This design was run with a modified .lib file in place of the original IHP SG13G2 PDK's. Gate delays, capacitances and power were changed (see the excerpt below), so these are not the results of the original IHP SG13G2. The PDK's .lef, .gds and wire RC files are unchanged.

### src/rtl/result_display_ctrl_pkg.sv
// Shared types, segment encodings and helpers for the result display path.
// Segments are active-low with a on bit 0 and g on bit 6.
package result_display_ctrl_pkg;

    localparam logic [6:0] SEG_BLANK = 7'h7F;
    localparam logic [6:0] SEG_MINUS = 7'h3F;

    localparam logic [6:0] DIGIT_SEG [10] = '{
        7'h40, 7'h79, 7'h24, 7'h30, 7'h19,
        7'h12, 7'h02, 7'h78, 7'h00, 7'h10
    };

    typedef enum logic [1:0] {
        IDLE,
        ABS,
        SHIFT,
        LOAD
    } state_e;

    function automatic logic [6:0] bcd_to_seg(input logic [3:0] nibble);
        logic [6:0] seg;
        seg = SEG_BLANK;
        if (nibble <= 4'd9) seg = DIGIT_SEG[nibble];
        return seg;
    endfunction

endpackage

### src/rtl/bin_to_bcd_seq.sv
// Sequential double-dabble converter: signed/unsigned binary in over
// valid/ready, BCD magnitude, sign and overflow out with a done pulse.
module bin_to_bcd_seq
    import result_display_ctrl_pkg::*;
#(
    parameter int NB_DATA = 8,
    parameter int NB_BCD  = 12
) (
    input  logic               i_clk,
    input  logic               i_rst_n,
    input  logic               i_valid,
    input  logic [NB_DATA-1:0] i_data,
    input  logic               i_signed,
    output logic               o_ready,
    output logic               o_done,
    output logic [NB_BCD-1:0]  o_bcd,
    output logic               o_neg,
    output logic               o_ovf
);

    localparam int CW = $clog2(NB_DATA + 2);

    state_e             state_q, state_d;
    logic [NB_DATA-1:0] data_q, data_d;
    logic               neg_q, neg_d;
    logic [NB_DATA:0]   mag_q, mag_d;
    logic [NB_BCD-1:0]  bcd_q, bcd_d;
    logic               ovf_q, ovf_d;
    logic [CW-1:0]      cnt_q, cnt_d;
    logic [NB_BCD-1:0]  adj;
    logic [NB_DATA:0]   sext;

    always_ff @(posedge i_clk or negedge i_rst_n) begin
        if (!i_rst_n) begin
            state_q <= IDLE;
            data_q  <= '0;
            neg_q   <= 1'b0;
            mag_q   <= '0;
            bcd_q   <= '0;
            ovf_q   <= 1'b0;
            cnt_q   <= '0;
        end else begin
            state_q <= state_d;
            data_q  <= data_d;
            neg_q   <= neg_d;
            mag_q   <= mag_d;
            bcd_q   <= bcd_d;
            ovf_q   <= ovf_d;
            cnt_q   <= cnt_d;
        end
    end

    always_comb begin
        state_d = state_q;
        data_d  = data_q;
        neg_d   = neg_q;
        mag_d   = mag_q;
        bcd_d   = bcd_q;
        ovf_d   = ovf_q;
        cnt_d   = cnt_q;
        sext    = {data_q[NB_DATA-1], data_q};
        adj     = bcd_q;
        for (int i = 0; i < NB_BCD / 4; i++) begin
            if (bcd_q[4*i +: 4] >= 4'd5) adj[4*i +: 4] = bcd_q[4*i +: 4] + 4'd3;
        end
        unique case (state_q)
            IDLE: begin
                if (i_valid) begin
                    data_d  = i_data;
                    neg_d   = i_signed & i_data[NB_DATA-1];
                    state_d = ABS;
                end
            end
            ABS: begin
                // One extra bit so the most negative input yields its magnitude
                mag_d   = neg_q ? (~sext + 1'b1) : {1'b0, data_q};
                bcd_d   = '0;
                ovf_d   = 1'b0;
                cnt_d   = CW'(NB_DATA + 1);
                state_d = SHIFT;
            end
            SHIFT: begin
                bcd_d = {adj[NB_BCD-2:0], mag_q[NB_DATA]};
                mag_d = {mag_q[NB_DATA-1:0], 1'b0};
                ovf_d = ovf_q | adj[NB_BCD-1];
                cnt_d = cnt_q - 1'b1;
                if (cnt_q == CW'(1)) state_d = LOAD;
            end
            LOAD: begin
                state_d = IDLE;
            end
        endcase
    end

    assign o_ready = (state_q == IDLE);
    assign o_done  = (state_q == LOAD);
    assign o_bcd   = bcd_q;
    assign o_neg   = neg_q;
    assign o_ovf   = ovf_q;

endmodule

### src/rtl/result_display_ctrl.sv
// Result-to-display top: BCD converter, display latch, leading-zero
// blanking and time-multiplexed active-low 7-segment scan.
module result_display_ctrl
    import result_display_ctrl_pkg::*;
#(
    parameter int NB_DATA      = 8,
    parameter int NB_DIGITS    = 4,
    parameter int COUNTER_BITS = 17
) (
    input  logic                 i_clk,
    input  logic                 i_rst_n,
    input  logic                 i_valid,
    input  logic [NB_DATA-1:0]   i_data,
    input  logic                 i_signed,
    output logic                 o_ready,
    output logic                 o_ovf,
    output logic [6:0]           o_seg,
    output logic [NB_DIGITS-1:0] o_an
);

    localparam int NB_BCD = 4 * (NB_DIGITS - 1);
    localparam int IW     = $clog2(NB_DIGITS);

    logic                    conv_done;
    logic [NB_BCD-1:0]       conv_bcd;
    logic                    conv_neg;
    logic                    conv_ovf;

    logic [NB_BCD-1:0]       disp_bcd_q;
    logic                    disp_neg_q;
    logic                    ovf_q;
    logic [COUNTER_BITS-1:0] presc_q, presc_d;
    logic [IW-1:0]           idx_q, idx_d;
    logic [6:0]              seg_q, seg_d;
    logic [NB_DIGITS-1:0]    an_q, an_d;
    logic [NB_DIGITS-2:0]    lead_nz;
    logic                    nz;
    logic [6:0]              dig_seg [NB_DIGITS];

    bin_to_bcd_seq #(
        .NB_DATA (NB_DATA),
        .NB_BCD  (NB_BCD)
    ) u_conv (
        .i_clk    (i_clk),
        .i_rst_n  (i_rst_n),
        .i_valid  (i_valid),
        .i_data   (i_data),
        .i_signed (i_signed),
        .o_ready  (o_ready),
        .o_done   (conv_done),
        .o_bcd    (conv_bcd),
        .o_neg    (conv_neg),
        .o_ovf    (conv_ovf)
    );

    always_comb begin
        lead_nz = '0;
        nz      = 1'b0;
        dig_seg = '{default: SEG_BLANK};
        // lead_nz[d]: digit d or some higher magnitude digit is non-zero
        for (int d = NB_DIGITS - 2; d >= 0; d--) begin
            nz         = nz | (disp_bcd_q[4*d +: 4] != 4'd0);
            lead_nz[d] = nz;
        end
        for (int d = 0; d < NB_DIGITS - 1; d++) begin
            if (ovf_q)
                dig_seg[d] = SEG_MINUS;
            else if (d == 0 || lead_nz[d])
                dig_seg[d] = bcd_to_seg(disp_bcd_q[4*d +: 4]);
        end
        dig_seg[NB_DIGITS-1] = (ovf_q | disp_neg_q) ? SEG_MINUS : SEG_BLANK;

        presc_d = presc_q + 1'b1;
        idx_d   = idx_q;
        if (&presc_q) begin
            idx_d = (idx_q == IW'(NB_DIGITS - 1)) ? '0 : idx_q + 1'b1;
        end
        seg_d = dig_seg[idx_q];
        an_d  = ~(NB_DIGITS'(1) << idx_q);
    end

    always_ff @(posedge i_clk or negedge i_rst_n) begin
        if (!i_rst_n) begin
            disp_bcd_q <= '0;
            disp_neg_q <= 1'b0;
            ovf_q      <= 1'b0;
            presc_q    <= '0;
            idx_q      <= '0;
            seg_q      <= DIGIT_SEG[0];
            an_q       <= {{(NB_DIGITS-1){1'b1}}, 1'b0};
        end else begin
            if (conv_done) begin
                disp_bcd_q <= conv_bcd;
                disp_neg_q <= conv_neg;
                ovf_q      <= conv_ovf;
            end
            presc_q <= presc_d;
            idx_q   <= idx_d;
            seg_q   <= seg_d;
            an_q    <= an_d;
        end
    end

    assign o_ovf = ovf_q;
    assign o_seg = seg_q;
    assign o_an  = an_q;

endmodule

### config.mk
export PLATFORM = ihp-sg13g2
export DESIGN_NAME = result_display_ctrl
export DESIGN_NICKNAME = d
export VERILOG_FILES = /design/src/rtl/result_display_ctrl_pkg.sv /design/src/rtl/bin_to_bcd_seq.sv /design/src/rtl/result_display_ctrl.sv
export SDC_FILE = /design/constraint.sdc
export NUM_CORES = 1
export LEC_CHECK = 0
export ABC_AREA = 1
export BUFFER_PORTS_ARGS = -buffer_cell sg13g2_buf_1
export CORE_MARGIN = 20
export CORE_UTILIZATION = 55
export CTS_CLUSTER_DIAMETER = 50
export DETAILED_ROUTE_END_ITERATION = 16
export LIB_FILES = /design/modified/sg13g2_stdcell_typ_1p20V_25C.lib
export PLACE_DENSITY_LB_ADDON = 0.1
export SYNTH_ARGS = -nofsm -noshare
export SYNTH_HDL_FRONTEND = slang
export SYNTH_HIERARCHICAL = 1
export SYNTH_SLANG_ARGS = --single-unit
### constraint.sdc
create_clock -name i_clk -period 0.88 [get_ports i_clk]
set_input_delay 0.044 -clock i_clk [delete_from_list [all_inputs] [get_ports i_clk]]
set_output_delay 0.044 -clock i_clk [all_outputs]
set_load 0.01 [all_outputs]
### ihp-sg13g2_excerpts/config.mk
# Some lines of ihp-sg13g2/config.mk
# A value set with ?= is a default, which the design's own settings replace.
export DONT_USE_CELLS += \
sg13g2_lgcp_1 \
sg13g2_sighold \
sg13g2_slgcp_1 \
sg13g2_dfrbp_2
export IO_PLACER_V ?= Metal2
export IO_PLACER_H ?= Metal3
export CORE_MARGIN ?= 17.5
export PLACE_DENSITY ?= 0.65
export MIN_ROUTING_LAYER    ?= Metal2
export MAX_ROUTING_LAYER    ?= Metal5
### ihp-sg13g2_excerpts/tech.lef
# Some lines of ihp-sg13g2/lef/sg13g2_tech.lef
LAYER Metal1
  TYPE ROUTING ;
  DIRECTION HORIZONTAL ;
  PITCH 0.42 ;
  WIDTH 0.16 ;
END Metal1
LAYER Metal2
  TYPE ROUTING ;
  DIRECTION VERTICAL ;
  PITCH 0.48 ;
  WIDTH 0.20 ;
END Metal2
LAYER Metal3
  TYPE ROUTING ;
  DIRECTION HORIZONTAL ;
  PITCH 0.42 ;
  WIDTH 0.20 ;
END Metal3
LAYER Metal4
  TYPE ROUTING ;
  DIRECTION VERTICAL ;
  PITCH 0.48 ;
  WIDTH 0.20 ;
END Metal4
LAYER Metal5
  TYPE ROUTING ;
  DIRECTION HORIZONTAL ;
  PITCH 0.42 ;
  WIDTH 0.20 ;
END Metal5
# Some lines of ihp-sg13g2/lef/sg13g2_stdcell.lef
SITE CoreSite
  CLASS CORE ;
  SIZE 0.48 BY 3.78 ;
END CoreSite
### ihp-sg13g2_excerpts/setRC.tcl
# Some lines of ihp-sg13g2/setRC.tcl
# kohm/um and pF/um, for estimates until the routed wires are extracted.
set_layer_rc -layer Metal2 -resistance 2.53519E-03 -capacitance 1.69121E-04
set_layer_rc -layer Metal3 -resistance 1.54329E-03 -capacitance 1.82832E-04
set_layer_rc -layer Metal4 -resistance 6.31424E-04 -capacitance 1.66454E-04
set_layer_rc -layer Metal5 -resistance 6.84051E-04 -capacitance 8.57431E-05
set_wire_rc -signal -resistance 2.07259E-03 -capacitance 1.73072E-04
set_wire_rc -clock -resistance 2.48603E-03 -capacitance 1.44812E-04
### ihp-sg13g2_excerpts/modified/cells.lib
/* modified .lib (not the original values) */
/* Excerpt of the modified library that the flow read. Cells: for some kinds of gate, the type with
   the most instances after synthesis (run 1). Some cells of the worst setup path after synthesis
   (run 1) are included. Some of that path's arcs have their delay table, with only the index points
   near the path's slews and loads. Further tables are examples, with their first few index points
   only. Everything else is left out. */
/* /design/modified/sg13g2_stdcell_typ_1p20V_25C.lib (modified) */
library (sg13g2_stdcell_typ_1p20V_25C) {
  delay_model : table_lookup;
  capacitive_load_unit (1,pf);
  leakage_power_unit : "1pW";
  time_unit : "1ns";
  voltage_unit : "1V";
  input_threshold_pct_fall : 50;
  input_threshold_pct_rise : 50;
  nom_voltage : 1.2;
  output_threshold_pct_fall : 50;
  output_threshold_pct_rise : 50;
  slew_lower_threshold_pct_fall : 20;
  slew_lower_threshold_pct_rise : 20;
  slew_upper_threshold_pct_fall : 80;
  slew_upper_threshold_pct_rise : 80;
  power_lut_template (POWER_7x7ds1) {
    variable_1 : input_transition_time;
    variable_2 : total_output_net_capacitance;
  }
  lu_table_template (TIMING_DELAY_7x7ds1) {
    variable_1 : input_net_transition;
    variable_2 : total_output_net_capacitance;
  }
  power_lut_template (passive_POWER_7x1ds1) {
    variable_1 : input_transition_time;
  }
  cell (sg13g2_a21oi_1) {
    area : 9.072;
    cell_leakage_power : 128.214;
    pin (Y) {
      direction : "output";
      function : "!((A1*A2)+B1)";
      timing () {
        related_pin : "A1";
        timing_sense : negative_unate;
        timing_type : combinational;
        cell_rise (TIMING_DELAY_7x7ds1) {
          index_1 ("0.0186, 0.0966");
          index_2 ("0.001, 0.0234");
          values ( \
            "0.0318989, 0.121518", \
            "0.0494005, 0.14359" \
          );
        }
      }
    }
    pin (A1) {
      direction : "input";
      capacitance : 0.00331531;
    }
    pin (A2) {
      direction : "input";
      capacitance : 0.00335444;
    }
    pin (B1) {
      direction : "input";
      capacitance : 0.00316612;
    }
  }
  cell (sg13g2_and2_1) {
    area : 9.072;
    cell_leakage_power : 110.088;
    pin (X) {
      direction : "output";
      function : "(A*B)";
      timing () {
        related_pin : "A";
        timing_sense : positive_unate;
        timing_type : combinational;
        cell_rise (TIMING_DELAY_7x7ds1) {
          index_1 ("0.0186, 0.0966, 0.174");
          index_2 ("0.001, 0.0234");
          values ( \
            "0.0424304, 0.0864525", \
            "0.0630318, 0.107677", \
            "0.076551, 0.121725" \
          );
        }
      }
    }
    pin (A) {
      direction : "input";
      capacitance : 0.00269511;
    }
    pin (B) {
      direction : "input";
      capacitance : 0.00268829;
    }
  }
  cell (sg13g2_buf_2) {
    area : 9.072;
    cell_leakage_power : 208.777;
    pin (X) {
      direction : "output";
      function : "A";
      timing () {
        related_pin : "A";
        timing_sense : positive_unate;
        timing_type : combinational;
        cell_rise (TIMING_DELAY_7x7ds1) {
          index_1 ("0.0186, 0.0966");
          index_2 ("0.001, 0.0468, 0.078");
          values ( \
            "0.0398085, 0.0896034, 0.120677", \
            "0.066391, 0.116953, 0.147992" \
          );
        }
      }
    }
    pin (A) {
      direction : "input";
      capacitance : 0.00400747;
    }
  }
  cell (sg13g2_dfrbpq_1) {
    area : 48.9888;
    cell_leakage_power : 306.31;
    pin (Q) {
      direction : "output";
      function : "IQ";
      timing () {
        related_pin : "CLK";
        timing_sense : non_unate;
        timing_type : rising_edge;
        cell_rise (TIMING_DELAY_7x7ds1) {
          index_1 ("0.0186, 0.0966, 0.174");
          index_2 ("0.001, 0.0234");
          values ( \
            "0.0844085, 0.11964", \
            "0.104697, 0.140239", \
            "0.118558, 0.154035" \
          );
        }
      }
    }
    pin (CLK) {
      direction : "input";
      capacitance : 0.00423761;
      internal_power () {
        rise_power (passive_POWER_7x1ds1) {
          index_1 ("0.0186, 0.0966");
          values ( \
            "0.0132562, 0.0127926" \
          );
        }
      }
    }
    pin (D) {
      direction : "input";
      capacitance : 0.00217202;
    }
    pin (RESET_B) {
      direction : "input";
      capacitance : 0.00778259;
    }
    ff (IQ,IQN) {
      clear : "RESET_B'";
      clocked_on : "CLK";
      next_state : "D";
    }
  }
  cell (sg13g2_inv_1) {
    area : 5.4432;
    cell_leakage_power : 64.8933;
    pin (Y) {
      direction : "output";
      function : "!(A)";
      timing () {
        related_pin : "A";
        timing_sense : negative_unate;
        timing_type : combinational;
        cell_rise (TIMING_DELAY_7x7ds1) {
          index_1 ("0.0186, 0.0966");
          index_2 ("0.001, 0.0234, 0.039");
          values ( \
            "0.0193308, 0.0798031, 0.120449", \
            "0.0374434, 0.119736, 0.162001" \
          );
        }
      }
      internal_power () {
        related_pin : "A";
        rise_power (POWER_7x7ds1) {
          index_1 ("0.0186, 0.0966");
          index_2 ("0.001, 0.0234");
          values ( \
            "0.00171576, 0.00220636", \
            "0.00171525, 0.00193326" \
          );
        }
      }
    }
    pin (A) {
      direction : "input";
      capacitance : 0.00346961;
    }
  }
  cell (sg13g2_nand2_1) {
    area : 7.2576;
    cell_leakage_power : 84.4954;
    pin (Y) {
      direction : "output";
      function : "!(A*B)";
    }
    pin (A) {
      direction : "input";
      capacitance : 0.00375171;
    }
    pin (B) {
      direction : "input";
      capacitance : 0.00387156;
    }
  }
  cell (sg13g2_nand3_1) {
    area : 9.072;
    pin (Y) {
      direction : "output";
      function : "!(A*B*C)";
      timing () {
        related_pin : "A";
        timing_sense : negative_unate;
        timing_type : combinational;
        cell_fall (TIMING_DELAY_7x7ds1) {
          index_1 ("0.0186, 0.0966, 0.174");
          index_2 ("0.001, 0.0234");
          values ( \
            "0.0232827, 0.0955288", \
            "0.0367929, 0.115053", \
            "0.0453856, 0.133734" \
          );
        }
      }
    }
    pin (A) {
      direction : "input";
      capacitance : 0.0037437;
    }
    pin (B) {
      direction : "input";
      capacitance : 0.00391234;
    }
    pin (C) {
      direction : "input";
      capacitance : 0.00387292;
    }
  }
  cell (sg13g2_nand4_1) {
    area : 10.8864;
    pin (Y) {
      direction : "output";
      function : "!(A*B*C*D)";
      timing () {
        related_pin : "A";
        timing_sense : negative_unate;
        timing_type : combinational;
        cell_fall (TIMING_DELAY_7x7ds1) {
          index_1 ("0.0186, 0.0966, 0.174");
          index_2 ("0.001, 0.0234");
          values ( \
            "0.0302854, 0.125191", \
            "0.0441404, 0.142836", \
            "0.0539026, 0.160455" \
          );
        }
      }
    }
    pin (A) {
      direction : "input";
      capacitance : 0.00373234;
    }
    pin (B) {
      direction : "input";
      capacitance : 0.00391344;
    }
    pin (C) {
      direction : "input";
      capacitance : 0.00393779;
    }
    pin (D) {
      direction : "input";
      capacitance : 0.00389914;
    }
  }
  cell (sg13g2_nor2_1) {
    area : 7.2576;
    cell_leakage_power : 79.6066;
    pin (Y) {
      direction : "output";
      function : "!(A+B)";
    }
    pin (A) {
      direction : "input";
      capacitance : 0.00331434;
    }
    pin (B) {
      direction : "input";
      capacitance : 0.00318178;
    }
  }
  cell (sg13g2_nor2b_1) {
    area : 9.072;
    pin (Y) {
      direction : "output";
      function : "!(A+!B_N)";
      timing () {
        related_pin : "B_N";
        timing_sense : positive_unate;
        timing_type : combinational;
        cell_fall (TIMING_DELAY_7x7ds1) {
          index_1 ("0.0186, 0.0966, 0.174");
          index_2 ("0.001, 0.0234");
          values ( \
            "0.0330001, 0.0632346", \
            "0.0517013, 0.0825972", \
            "0.0633102, 0.0947554" \
          );
        }
      }
    }
    pin (A) {
      direction : "input";
      capacitance : 0.00318659;
    }
    pin (B_N) {
      direction : "input";
      capacitance : 0.00246986;
    }
  }
  cell (sg13g2_nor3_2) {
    area : 16.3296;
    pin (Y) {
      direction : "output";
      function : "!(A+B+C)";
      timing () {
        related_pin : "C";
        timing_sense : negative_unate;
        timing_type : combinational;
        cell_rise (TIMING_DELAY_7x7ds1) {
          index_1 ("0.0186, 0.0966, 0.174");
          index_2 ("0.001, 0.0468");
          values ( \
            "0.0259268, 0.141975", \
            "0.0389353, 0.15839", \
            "0.046923, 0.175531" \
          );
        }
      }
    }
    pin (A) {
      direction : "input";
      capacitance : 0.00627806;
    }
    pin (B) {
      direction : "input";
      capacitance : 0.00626946;
    }
    pin (C) {
      direction : "input";
      capacitance : 0.00607332;
    }
  }
  cell (sg13g2_o21ai_1) {
    area : 9.072;
    cell_leakage_power : 131.706;
    pin (Y) {
      direction : "output";
      function : "!((A1+A2)*B1)";
      timing () {
        related_pin : "A1";
        timing_sense : negative_unate;
        timing_type : combinational;
        cell_rise (TIMING_DELAY_7x7ds1) {
          index_1 ("0.0186, 0.0966");
          index_2 ("0.001, 0.0234");
          values ( \
            "0.0360944, 0.120759", \
            "0.0514881, 0.138257" \
          );
        }
      }
      internal_power () {
        related_pin : "B1";
        rise_power (POWER_7x7ds1) {
          index_1 ("0.0186, 0.0966");
          index_2 ("0.001, 0.0234, 0.039");
          values ( \
            "0.00138091, 0.00179967, 0.00179346", \
            "0.00125586, 0.00160722, 0.00163899" \
          );
        }
      }
    }
    pin (A1) {
      direction : "input";
      capacitance : 0.00340527;
    }
    pin (A2) {
      direction : "input";
      capacitance : 0.00337401;
    }
    pin (B1) {
      direction : "input";
      capacitance : 0.00324173;
    }
  }
  cell (sg13g2_xnor2_1) {
    area : 14.5152;
    cell_leakage_power : 128.546;
    pin (Y) {
      direction : "output";
      function : "!(A^B)";
      timing () {
        related_pin : "A";
        timing_sense : non_unate;
        timing_type : combinational;
        cell_rise (TIMING_DELAY_7x7ds1) {
          index_1 ("0.0186, 0.0966, 0.174");
          index_2 ("0.001, 0.0234, 0.039");
          values ( \
            "0.0320937, 0.109985, 0.163045", \
            "0.0483433, 0.128964, 0.182239", \
            "0.0584378, 0.145357, 0.199091" \
          );
        }
      }
    }
    pin (A) {
      direction : "input";
      capacitance : 0.00550935;
    }
    pin (B) {
      direction : "input";
      capacitance : 0.00498654;
    }
  }
}
# results with the modified .lib
# --- Yosys cells after proc, flatten, opt, wreduce, memory -nomap -nowiden ---
# Memory sizes are Yosys's and may differ from the RTL's.
# Cells that the tools add are included.
totals:
  register_bits: 81
  mem_bits_ro: 336
  inputBits: 12
  output_inout_bits: 13
  word_cells: 89
  n_memories: 3
classes:
  addsub: 7
  order_cmp: 10
  n_eq_ne: 7
  n_shift: 1
  muxes: 30
  bitwise_logic: 10
  n_reduce_logical: 7
mem_list:
  columns: ["name", "depth", "word_bits", "rd", "rd_ports_with_merged_regs", "wr", "line", "rtl"]
  rows:
  - ["(name not given)", 16, 7, 1, 0, 0, "result_display_ctrl_pkg.sv:23", "if (nibble <= 4'd9) seg = DIGIT_SEG[nibble];"]
  - ["(name not given)", 16, 7, 1, 0, 0, "result_display_ctrl_pkg.sv:23", null]
  - ["(name not given)", 16, 7, 1, 0, 0, "result_display_ctrl_pkg.sv:23", null]
ops:
  columns: ["op", "count"]
  rows:
  - ["$mux W7", 17]
  - ["$pmux W12 S2", 1]
  - ["$pmux W9 S2", 1]
  - ["$add A17 B1 Y17 const B", 1]
  - ["$reduce_and A17 Y1", 1]
  - ["$ge A5 B5 Y1 const B", 3]
  - ["$not A4 Y5", 3]
  - ["$bmux W7 S2", 1]
  - ["$add A4 B2 Y4 const B", 3]
  - ["$ge A4 B3 Y1 const B", 3]
  - ["$le A4 B4 Y1 const B", 3]
  - ["$mux W4", 3]
  - ["$add A9 B1 Y9 const B", 1]
  - ["$mux W9", 1]
  - ["$not A9 Y9", 1]
  - ["$pmux W2 S4", 1]
  - ["$pmux W4 S2", 1]
  - ["$reduce_bool A4 Y1", 2]
  - ["$eq A2 B2 Y1 const B", 3]
  - ["$mux W2", 3]
  - ["$eq A4 B1 Y1 const B", 1]
  - ["$not A4 Y4", 1]
  - ["$reduce_and A2 Y1", 2]
  - ["$shl A1 B2 Y4 const A", 1]
  - ["other kinds (12)", 14]

# --- Depth between registers and ports, before layout ---
# Gate-level depths: netlist (run 1).
logic_depth:
  depth_word: 10
  depth_mapped: 9
  mapped_depth_nobuf: 9

# --- Cells and area by module ---
# The synthesis (run 1) kept the hierarchy.
by_module_without_submodules:
  columns: ["mod", "n_inst", "cells_each", "area_each_um2", "seq_area_each_um2"]
  rows:
  - ["result_display_ctrl", 1, 226, 3699.3, 2155.5]
  - ["bin_to_bcd_seq", 1, 206, 3269.3, 1812.6]

# --- Worst setup path after synthesis (run 1) ---
# No wires, ideal clock.
synth_timing:
  path_kind: "reg-to-reg"
  start: "register presc_q[0]"
  end: "register presc_q[16]"
  setup_ns: 0.062
  arrival_time_ns: 0.743
  t_required_ns: 0.818
  setup_slack_ns: 0.075
  path_stages_with_launch: 9
  path_buffers: 0
  synth_period_minus_slack_ns: 0.805
  path_cell_list: "dfrbpq_1 > nand3_1 > nor3_2 > nand4_1 > nor3_2 > nand4_1 > nor3_2 > nand3_1 > nor2b_1"
synth_between:
  elab_chain_cells: 1
synth_lines:
  columns: ["element", "line", "rtl"]
  rows:
  - ["start, declared", "result_display_ctrl.sv:32", "logic [COUNTER_BITS-1:0] presc_q, presc_d;"]
  - ["start signal, assigned", "result_display_ctrl.sv:97", "presc_q <= presc_d;"]
  - ["$add A17 B1 Y17", "result_display_ctrl.sv:73", "presc_d = presc_q + 1'b1;"]
  - ["named net presc_d[16]", "result_display_ctrl.sv:32", null]
# The timed path passes the listed nets, and every way through them passes these cells.
# A chain may end at the register's enable or synchronous reset.

# --- Final worst setup path (run 1) ---
layout_timing:
  start: "register presc_q[1]"
  end: "register idx_q[0]"
layout_between:
  elab_chain_cells: 1
layout_lines:
  columns: ["element", "line", "rtl"]
  rows:
  - ["$reduce_and A17 Y1", "result_display_ctrl.sv:75", "if (&presc_q) begin"]
  - ["end signal, assigned", "result_display_ctrl.sv:98", "idx_q <= idx_d;"]
  - ["end, declared", "result_display_ctrl.sv:33", "logic [IW-1:0] idx_q, idx_d;"]
# Every way passes these cells.

# --- Cells and area after synthesis (run 1), for the excerpt's cell types ---
synth_cells_by_type:
  columns: ["cell", "count", "area_um2"]
  rows:
  - ["dfrbpq_1", 81, 3968.1]
  - ["o21ai_1", 64, 580.6]
  - ["inv_1", 64, 348.4]
  - ["nand2_1", 48, 348.4]
  - ["nor2_1", 42, 304.8]
  - ["nand3_1", 27, 244.9]
  - ["a21oi_1", 19, 172.4]
  - ["xnor2_1", 14, 203.2]
  - ["nand4_1", 10, 108.9]
  - ["nor2b_1", 9, 81.6]
  - ["nor3_2", 4, 65.3]
  - ["buf_2", 2, 18.1]
  - ["and2_1", 1, 9.1]
  - ["other types (13)", 47, 514.8]
  - ["all cells", 432, 6968.6]

# --- Cell delays on the worst setup path before layout (run 1) ---
# No wires, ideal clock.
synth_launch:
  path_kind: "reg-to-reg"
  launch_clock_arrival_ns: 0.0000
synth_arcs:
  columns: ["cell", "pins", "edges", "input_transition_ns", "fanout", "output_load_pF", "cell_delay_ns"]
  rows:
  - ["dfrbpq_1", "CLK->Q", "rise->rise", 0.0000, 4, 0.0163, 0.1036]
  - ["nand3_1", "A->Y", "rise->fall", 0.0410, 4, 0.0165, 0.0783]
  - ["nor3_2", "C->Y", "fall->rise", 0.0837, 4, 0.0160, 0.0756]
  - ["nand4_1", "A->Y", "rise->fall", 0.0794, 3, 0.0140, 0.0980]
  - ["nor3_2", "C->Y", "fall->rise", 0.1010, 4, 0.0160, 0.0786]
  - ["nand4_1", "A->Y", "rise->fall", 0.0806, 3, 0.0140, 0.0983]
  - ["nor3_2", "C->Y", "fall->rise", 0.1011, 6, 0.0230, 0.0970]
  - ["nand3_1", "A->Y", "rise->fall", 0.1034, 3, 0.0098, 0.0688]
  - ["nor2b_1", "B_N->Y", "fall->fall", 0.0608, 1, 0.0022, 0.0447]
synth_capture:
  arrival_time_ns: 0.7429
  t_required_ns: 0.8179
  setup_slack_ns: 0.0750

# results with the modified .lib
==> results of run 1 <==
[worst max path at each step]
stage	from	end	slack (ns)	cells after the start
floorplan	presc_q[0]	presc_q[16]	0.07	8
global placement	presc_q[0]	presc_q[16]	0.08	8
detailed placement	presc_q[0]	idx_q[0]	0.03	9
CTS	presc_q[0]	idx_q[0]	0.02	9
global route	presc_q[1]	idx_q[0]	-0.02	9
finish	presc_q[1]	idx_q[0]	0.06	9
[per-layer routing]
| layer | global-route usage (%) | part of all wire, % |
|---|---|---|
| Metal3 | 9.33 | 40 |
| Metal2 | 17.0 | 55 |
| Metal4 | 0.391 | 4.5 |
| Metal5 | 0 | 0 |
[cell usage in the layout, fill, tap and decap left out, types with 2 or more instances in the layout]
| master | n |
|---|---|
| nor2_2 | 3 |
| inv_1 | 64 |
| xor2_1 | 6 |
| nand2_1 | 48 |
| dfrbpq_1 | 79 |
| nand4_1 | 10 |
| a21oi_1 | 19 |
| inv_2 | 3 |
| nor2_1 | 42 |
| buf_4 | 5 |
| dlygate4sd3_1 | 15 |
| nor3_1 | 10 |
| buf_8 | 17 |
| nor3_2 | 4 |
| nand3_1 | 27 |
| nor2b_1 | 9 |
| nand2b_1 | 2 |
| dfrbpq_2 | 2 |
| a21o_1 | 2 |
| buf_1 | 58 |
| a22oi_1 | 13 |
| buf_2 | 18 |
| xnor2_1 | 14 |
| inv_4 | 2 |
| o21ai_1 | 64 |
[layout make-up]
class / count / area share, %
inverters: 69 / 4.78
repair buffers: 81 / 9.44
clock buffers: 32 / 6.44
flip-flops and latches: 81 / 48.4
multi-input cells: 276 / 30.9
[through the flow]
stage          util [%]  instances  setup TNS, ns
6_report           66.6        539              0
5_1_grt            66.6        539        -0.0568
4_1_cts            66.2        532              0
3_5_place_dp       59.9        485              0
3_3_place_gp       59.9        485              0
2_1_floorplan         -        432              0
[cells by family after synthesis]
| kind of cell | synth area share [%] |
|---|---|
| AOI/OAI and AO/OA | 13.2 |
| and+or+nand+nor | 19.1 |
| DFF | 56.9 |
| xor gates and xnor gates | 4.17 |
| buffers and inverters | 6.64 |
[report_power, final]
part,switching [W],total (W),internal [W]
logic,0.00218,0.00325,0.00107
clock network,0.00132,0.00278,0.00146
registers,0.000529,0.00842,0.00789
total,0.00403,0.0145,0.0104
[cell usage after synthesis (3+ instances only)]
library cell | n | area share (%)
a21oi_1 | 19 | 2.5
inv_2 | 3 | 0.31
nor2_2 | 3 | 0.47
nand3_1 | 27 | 3.5
nor3_1 | 10 | 1.3
nor3_2 | 4 | 0.94
dfrbpq_1 | 81 | 57
o21ai_1 | 64 | 8.3
inv_1 | 64 | 5.0
a22oi_1 | 13 | 2.0
nor2_1 | 42 | 4.4
nand2_1 | 48 | 5.0
nand4_1 | 10 | 1.6
nor2b_1 | 9 | 1.2
xor2_1 | 6 | 1.2
xnor2_1 | 14 | 2.9
[state kept, by name, summed over array words and instances (netlist names), 2 cells and up]
signal,count
idx_q,2
u_conv/data_q,8
disp_bcd_q,12
o_an,4
u_conv/mag_q,9
presc_q,17
u_conv/o_bcd,12
o_seg,7
u_conv/state_q,2
u_conv/cnt_q,4
[repair_timing]
item | 4_1_cts | 5_1_grt
setup buffers | 0 | 7
endpoints found under the hold margin | 10 | 0
gates resized for setup | 0 | 2
hold buffers | 15 | 0
endpoints found under the setup margin | 0 | 4
[worst register-to-register path, stage by stage (launching register included)]
cell and delay (ns):
dfrbpq_2 0.10, nand3_1 0.09, nor3_2 0.06, nand4_1 0.08
nor3_2 0.06, nand4_1 0.11, nor3_2 0.13, nand3_1 0.08
nand2_1 0.03, nand2_1 0.02
==> results.json, run 1 <==
{
  "wl_metal4_um": 472,
  "rsz0062_at_grt": "yes",
  "fillCellCount": 592,
  "hpwl_um": 7840,
  "cpPeakStageDelay_ns": 0.13,
  "vias": 3074,
  "cts.path.max_buffers": 2,
  "viasPerCell": 5.70,
  "drv_slew": 0,
  "taps": 0,
  "wl_um": 10500,
  "first_pass_iters": 4,
  "critical_path.most_common_cell": "nor3_2",
  "period_share_pct": 93.4,
  "antennaDiodeCount": 0,
  "layout.area.seq_sq_um": 3970,
  "post-route-min-period_ns": 0.822,
  "multi_input_area_sq_um": 2540,
  "yosysWarnings": 4,
  "setup_viol": 0,
  "syn_inst": 432,
  "drtAntennaViolNets": 0,
  "cts-root-buf": "buf_4",
  "grt-ovfl-total": 0,
  "r2r-end": "idx_q[0]",
  "p_per_area_nw_per_um2": 1760,
  "num_rows": 29,
  "hold_path.class": "primary input to async pin",
  "avgSynthCellArea_sq_um": 16.1,
  "antenna_found_initial": 0,
  "critPathKind": "flop to flop",
  "clk_latency_ns": 0.28,
  "hold_ws_ns": 0.0127,
  "setup_slack_ns": 0.0577,
  "hold_viol": 0,
  "critPathRequiredTime_ns": 1.10,
  "finalPower_w": 0.0145,
  "cp-end-kind": "flop",
  "nets": 538,
  "cp_max_fo": 6,
  "design_area_sq_um": 8200,
  "vdd_drop_max_uv": 18200,
  "drv_fanout": 1,
  "crit_path_start_kind": "flop",
  "fp.dieArea_sq_um": 23300,
  "p_leak_nw": 307,
  "wl_per_cell_um": 19.4,
  "grt_max_degree": 17,
  "fmax_ghz": 1.22,
  "coreArea_sq_um": 12300,
  "rr_startpoint": "presc_q[1]",
  "wl_metal2_um": 5810,
  "cp_cell_sequence": "nand3_1, nor3_2, nand4_1, nor3_2, nand4_1, nor3_2, nand3_1, nand2_1, nand2_1",
  "die_width_um": 153,
  "io-pin-count": 25,
  "path_delay_family": "simple AND/OR/NAND/NOR gates",
  "placed_area_sq_um": 7380,
  "wl_metal3_um": 4200,
  "syn_area_sq_um": 6970,
  "status": "finished, violations left",
  "clock-sinks": 81,
  "die_h_um": 153,
  "ys_seq_area_share_pct": 56.9,
  "track_usage_pct": 6.43,
  "drcViolationCount": 0,
  "gp_congestion": 0.497,
  "slew_headroom_pct": 92.4,
  "drive_above_1_share_pct": 10.2,
  "tightest_slew_ns": 0.191,
  "arrival_ns": 1.04,
  "cts_tree": "built",
  "ys_ff_latch": 81,
  "grt_pass1_vias": 3047,
  "ys_types": 26,
  "portBuffers": 24,
  "htree_levels": 4,
  "initial_core_util_pct": 56.6,
  "maxCapViolations": 0,
  "syn_nets": 444,
  "ff2ff_path_depth": 9,
  "synth_ff_type": "dfrbpq_1",
  "area_delta_synth_final_pct": 17.7,
  "cp_slowest_cell": "nor3_2",
  "violations": "max-fanout violations",
  "cts_buffers": 17,
  "clkTransAtPathRegs_ns": 0.03,
  "path_buf_inv": 0,
  "place_ws_ns": 0.0277,
  "ff2ff_setup_slack_ns": 0.06,
  "grt_pass1_wl_um": 17600,
  "finClkSkew_ns": 0.00889,
  "drt_iter0_markers": 126
}
(Power assumes the default switching activity.)
==> inputs of run 2 (changes only) <==
SYNTH_HIERARCHICAL = unset   (was 1)
# results with the modified .lib
==> results.json, run 2 <==
{
  "status": "finished, violations left",
  "violations": "max-fanout violations",
  "cts_buffers": 17,
  "track_usage_pct": 6.59,
  "cp_cell_sequence": "nand3_1, nor3_2, nand4_1, nor3_2, nand4_1, nor3_2, nand3_1, nand2_1, nand2_1",
  "finClkSkew_ns": 0.00739,
  "syn_area_sq_um": 6790,
  "drcViolationCount": 0,
  "synth_ff_type": "dfrbpq_1",
  "arrival_ns": 1.04,
  "ys_seq_area_share_pct": 58.4,
  "cp-end-kind": "flop",
  "ys_top_cells_by_count": "dfrbpq_1 (81), inv_1 (62), o21ai_1 (60)",
  "clk_latency_ns": 0.28,
  "die_width_um": 151,
  "endpoint": "idx_q[0]",
  "taps": 0,
  "grt_pass1_vias": 3001,
  "hold_path.class": "primary input to async pin",
  "layout.area.seq_sq_um": 3970,
  "clkTransAtPathRegs_ns": 0.03,
  "first_pass_iters": 4,
  "ys_ff_latch": 81,
  "critical_path.most_common_cell": "nor3_2",
  "path_buf_inv": 0,
  "dp_cells": 460,
  "final_common_cell": "dfrbpq_1",
  "die_h_um": 151,
  "fp.dieArea_sq_um": 22800,
  "portBuffers": 24,
  "rr_startpoint": "presc_q[1]",
  "synth_top_area_cell": "dfrbpq_1",
  "drive_above_1_share_pct": 8.46,
  "ys_types": 20,
  "synth_top_cell_area_share_pct": 58.4,
  "syn_inst": 413,
  "avgSynthCellArea_sq_um": 16.5,
  "antennaDiodeCount": 0,
  "gp_congestion": 0.480,
  "cpPeakStageDelay_ns": 0.13,
  "ff2ff_path_depth": 9,
  "fmax_ghz": 1.22,
  "antenna_found_initial": 0,
  "slew_headroom_pct": 91.1,
  "cts_tree": "built",
  "io-pin-count": 25,
  "cts-root-buf": "buf_4",
  "nets": 507,
  "post-route-min-period_ns": 0.819,
  "yosysMostFrequentCell": "dfrbpq_1",
  "drt_iter0_markers": 129,
  "critPathKind": "flop to flop",
  "ff2ff_setup_slack_ns": 0.06,
  "cp_num_cells": 9,
  "cts.path.max_buffers": 2,
  "critPathRequiredTime_ns": 1.10,
  "period_share_pct": 93.1,
  "path_delay_family": "simple AND/OR/NAND/NOR gates",
  "drv_slew": 0,
  "grt-ovfl-total": 0,
  "regMostFlops": "presc_q",
  "grt_max_degree": 17,
  "wl_per_cell_um": 20.2,
  "setup_viol": 0,
  "multi_input_area_sq_um": 2450,
  "finalNonFillerCells": 508,
  "hpwl_um": 7520,
  "initial_core_util_pct": 57.9,
  "largest_reg_flops": 17,
  "crit_path_start_kind": "flop",
  "startpoint": "presc_q[1]",
  "yosysWarnings": 1,
  "fillCellCount": 591,
  "r2r-end": "idx_q[0]",
  "vdd_drop_max_uv": 16500,
  "wl_um": 10300,
  "drtAntennaViolNets": 0,
  "p_per_area_nw_per_um2": 1820,
  "coreArea_sq_um": 11700,
  "vias": 2936,
  "fin_setup_tns_ns": 0,
  "utilization_pct": 67.4,
  "p_leak_nw": 281,
  "syn_nets": 425,
  "num_rows": 28,
  "tightest_slew_ns": 0.222,
  "cp_slowest_cell": "nor3_2",
  "cp_max_fo": 6,
  "drv_fanout": 1,
  "final_cell_mix": "dfrbpq_1 (79), inv_1 (62), o21ai_1 (60)",
  "htree_levels": 4,
  "maxCapViolations": 0,
  "grt_pass1_wl_um": 16900,
  "clock-sinks": 81,
  "ys_top_cells_by_area": "dfrbpq_1 (58%), o21ai_1 (8.0%), nand2_1 (5.7%)",
  "area_delta_synth_final_pct": 16.4,
  "viasPerCell": 5.78,
  "hold_viol": 0
}
-- run 2: cell count changes after synthesis, sizes merged, moves of 3 or more --
cell	previous run	this run
nor2	45	37
o21ai	64	60
nand4	10	6
mux2	0	3
inv	69	62
nand3b	1	4
nand2	49	53
nand3	27	19
-- run 2: worst min-delay path by stage --
stage               startpoint  slack (ns)         endpoint  depth (start not counted)
floorplan              i_rst_n         0.1    disp_bcd_q[0]                          0
global placement      i_signed        0.14     u_conv.o_neg                          3
finish                 i_rst_n       0.007  u_conv.o_bcd[0]                          2
global route           i_rst_n       0.005  u_conv.o_bcd[0]                          2
CTS                    i_rst_n       0.005  u_conv.o_bcd[0]                          2
detailed placement    i_signed        0.14     u_conv.o_neg                          3
-- run 2: power by group --
part	switching, W	total [W]	internal, W
registers	0.000537	0.00840	0.00787
logic	0.00211	0.00318	0.00107
clock network	0.00134	0.00280	0.00146
-- run 2: logic make-up after synthesis --
group           Yosys count  synth area share [%]
compound gates           98                  13.6
xor+xnor                 18                  3.85
buf+inv                  67                  5.50
flops                    81                  58.4
mux                       3                 0.801
simple gates            146                  17.8
-- run 2: stage by stage --
step           cell area [sq um]  worst slack [ns]  hold WS (ns)  total power, W
6_report                    7910            0.0607       0.00668          0.0144
4_1_cts                     7890            0.0195       0.00461          0.0144
3_3_place_gp                7150             0.109         0.144          0.0115
3_5_place_dp                7150            0.0502         0.144          0.0115
5_1_grt                     7910           -0.0100       0.00486          0.0151
2_1_floorplan               6790            0.0694        0.0960          0.0106
-- run 2: cell type report --
class,count,share of cell area (%)
clock buffer,32,6.67
sequential,81,50.2
multi-input combinational,265,31.0
inverter,62,4.27
timing repair buffer,68,7.87
-- run 2: routing by layer --
layer	track usage, %	wire length, um
Metal4	0	192
Metal2	16.3	5480
Metal3	10.7	4570
Metal5	0	15
-- run 2: repair_timing --
| item | CTS | global route |
|---|---|---|
| endpoints found under the hold margin | 10 | 0 |
| endpoints found under the setup margin | 0 | 4 |
| hold buffers | 13 | 0 |
| setup buffers | 0 | 3 |
| resized for setup | 0 | 2 |
-- run 2: worst register-to-register path: stages (launching register included) --
cell	delay, ns
dfrbpq_2	0.11
nand3_1	0.07
nor3_2	0.05
nand4_1	0.10
nor3_2	0.07
nand4_1	0.09
nor3_2	0.13
nand3_1	0.09
nand2_1	0.03
nand2_1	0.03
==> inputs of run 3 (changes only) <==
==> constraint.sdc (replaced) <==
create_clock -name i_clk -period 0.88 [get_ports i_clk]
set_input_delay 0.088 -clock i_clk [delete_from_list [all_inputs] [get_ports i_clk]]
set_output_delay 0.088 -clock i_clk [all_outputs]
set_load 0.01 [all_outputs]
# results with the modified .lib
==> results.json, run 3 (synthesized netlist as in run 2, its figures left out) <==
{
  "fmax_ghz": 1.20,
  "coreArea_sq_um": 11700,
  "p_sw_w": 0.00403,
  "final_common_cell": "dfrbpq_1",
  "rr_startpoint": "presc_q[0]",
  "violations": "max-fanout violations",
  "crit_path_start_kind": "flop",
  "portBuffers": 24,
  "ff2ff_setup_slack_ns": 0.05,
  "gp_congestion": 0.480,
  "htree_levels": 4,
  "design_area_sq_um": 7980,
  "die_width_um": 151,
  "hold_viol": 0,
  "drv_slew": 0,
  "pwr-share-seq_pct": 58.3,
  "grt_max_degree": 17,
  "setup_slack_ns": 0.0459,
  "slew_headroom_pct": 91.4,
  "drtAntennaViolNets": 0,
  "status": "finished, violations left",
  "r2r-end": "presc_q[16]",
  "cp-end-kind": "flop",
  "largest_reg_flops": 17,
  "nets": 513,
  "vdd_drop_max_uv": 28100,
  "period_share_pct": 94.8,
  "cts_buffers": 17,
  "grt_pass1_wl_um": 17300,
  "hold_ws_ns": 0.148,
  "endpoint": "presc_q[16]",
  "grt-ovfl-total": 0,
  "hpwl_um": 7750,
  "finalNonFillerCells": 514,
  "clk_latency_ns": 0.28,
  "drive_above_1_share_pct": 7.98,
  "share_comb_of_total_power_pct": 22.2,
  "drv_fanout": 1,
  "arrival_ns": 1.04,
  "die_h_um": 151,
  "setup_viol": 0,
  "num_rows": 28,
  "wl_um": 10500,
  "netSwitchingFraction_pct": 27.9,
  "antenna_found_initial": 0,
  "critPathKind": "flop to flop",
  "p_per_area_nw_per_um2": 1810,
  "clkTransAtPathRegs_ns": 0.03,
  "critPathRequiredTime_ns": 1.09,
  "regMostFlops": "presc_q",
  "place_ws_ns": 0.0335,
  "critical_path.most_common_cell": "nor3_2",
  "cts.path.max_buffers": 2,
  "cpPeakStageDelay_ns": 0.11,
  "maxCapViolations": 0,
  "wl_per_cell_um": 20.4,
  "cp_cell_sequence": "nand3_1, nor3_2, nand4_1, nor3_2, nand4_1, nor3_2, buf_2, a21oi_1, nor2b_1",
  "initial_core_util_pct": 57.9,
  "io-pin-count": 25,
  "final_cell_mix": "dfrbpq_1 (81), inv_1 (62), o21ai_1 (60)",
  "p_leak_nw": 283,
  "ff2ff_path_depth": 9,
  "taps": 0,
  "drt_iter0_markers": 189,
  "viasPerCell": 5.75,
  "vias": 2954,
  "tightest_slew_ns": 0.217,
  "dp_cells": 464,
  "post-route-min-period_ns": 0.834,
  "post_cts_resize_count": 0,
  "drcViolationCount": 0,
  "finClkSkew_ns": 0.00666,
  "clock-sinks": 81,
  "antennaDiodeCount": 0,
  "track_usage_pct": 6.70,
  "grt_pass1_vias": 3078,
  "pwr-share-clk_pct": 19.5,
  "intPower_w": 0.0104,
  "placed_area_sq_um": 7190,
  "cts-root-buf": "buf_4",
  "fp.dieArea_sq_um": 22800,
  "cp_slowest_cell": "dfrbpq_1",
  "cts_tree": "built",
  "startpoint": "presc_q[0]",
  "cp_max_fo": 4,
  "hold_path.class": "flop to flop",
  "first_pass_iters": 4,
  "area_delta_synth_final_pct": 17.4
}
-- run 3: cell types whose count changed in the layout (fill, tap and decap cells not counted) --
cell / change
buf_1: +5
dfrbpq_1: +2
dfrbpq_2: -2
buf_2: -1
buf_8: +1
dlygate4sd3_1: +1
-- run 3: layout make-up --
cell class	count	area, sq um
clock buffers	32	528
inverters	62	337
multi-input cells	265	2450
fillers	560	3760
flip-flops and latches	81	3970
repair buffers	74	689
-- run 3: stage by stage --
stage	util [%]	TNS (ns)	total power [W]
floorplan	-	0	0.0106
global placement	61.3	0	0.0115
detailed placement	61.3	0	0.0116
CTS	67.6	0	0.0145
global route	68.0	-0.0167	0.0151
finish	68.0	0	0.0144
-- run 3: worst min-delay path by stage --
stage | start | endpoint | slack, ns | depth (start not counted)
3_3_place_gp | presc_q[7] | presc_q[7] | 0.15 | 1
3_5_place_dp | presc_q[7] | presc_q[7] | 0.14 | 1
5_1_grt | presc_q[7] | presc_q[7] | 0.15 | 1
4_1_cts | i_rst_n | presc_q[5] | 0.005 | 2
6_report | presc_q[7] | presc_q[7] | 0.15 | 1
2_1_floorplan | i_rst_n | disp_bcd_q[0] | 0.14 | 0
-- run 3: critical path, delay by kind of cell, from the launching register on --
kind                   cells  cell delay (ns)
AND/OR/NAND/NOR            7             0.53
flip-flops                 1             0.11
buffers and inverters      1             0.08
AO/OA/AOI/OAI              1             0.04
-- run 3: routing by layer --
metal | GRT usage (%) | up-vias | wire length, um
Metal5 | 0 | - | 0
Metal4 | 0 | 0 | 173
Metal3 | 10.6 | 40 | 4660
Metal2 | 17.0 | 1287 | 5670
Metal1 | - | 1627 | -
-- run 3: power by group through the flow --
stage               sequential [W]  clock, W  combinational (W)
floorplan                  0.00833         0            0.00232
global placement           0.00843         0            0.00304
detailed placement         0.00846         0            0.00312
CTS                        0.00841   0.00287            0.00317
global route               0.00850   0.00301            0.00364
finish                     0.00842   0.00281            0.00320
-- run 3: timing repair --
action / in CTS / in global routing
endpoints found under the setup margin: 0 / 3
setup buffers: 0 / 4
hold buffers: 13 / 1
hold endpoints to repair: 10 / 1
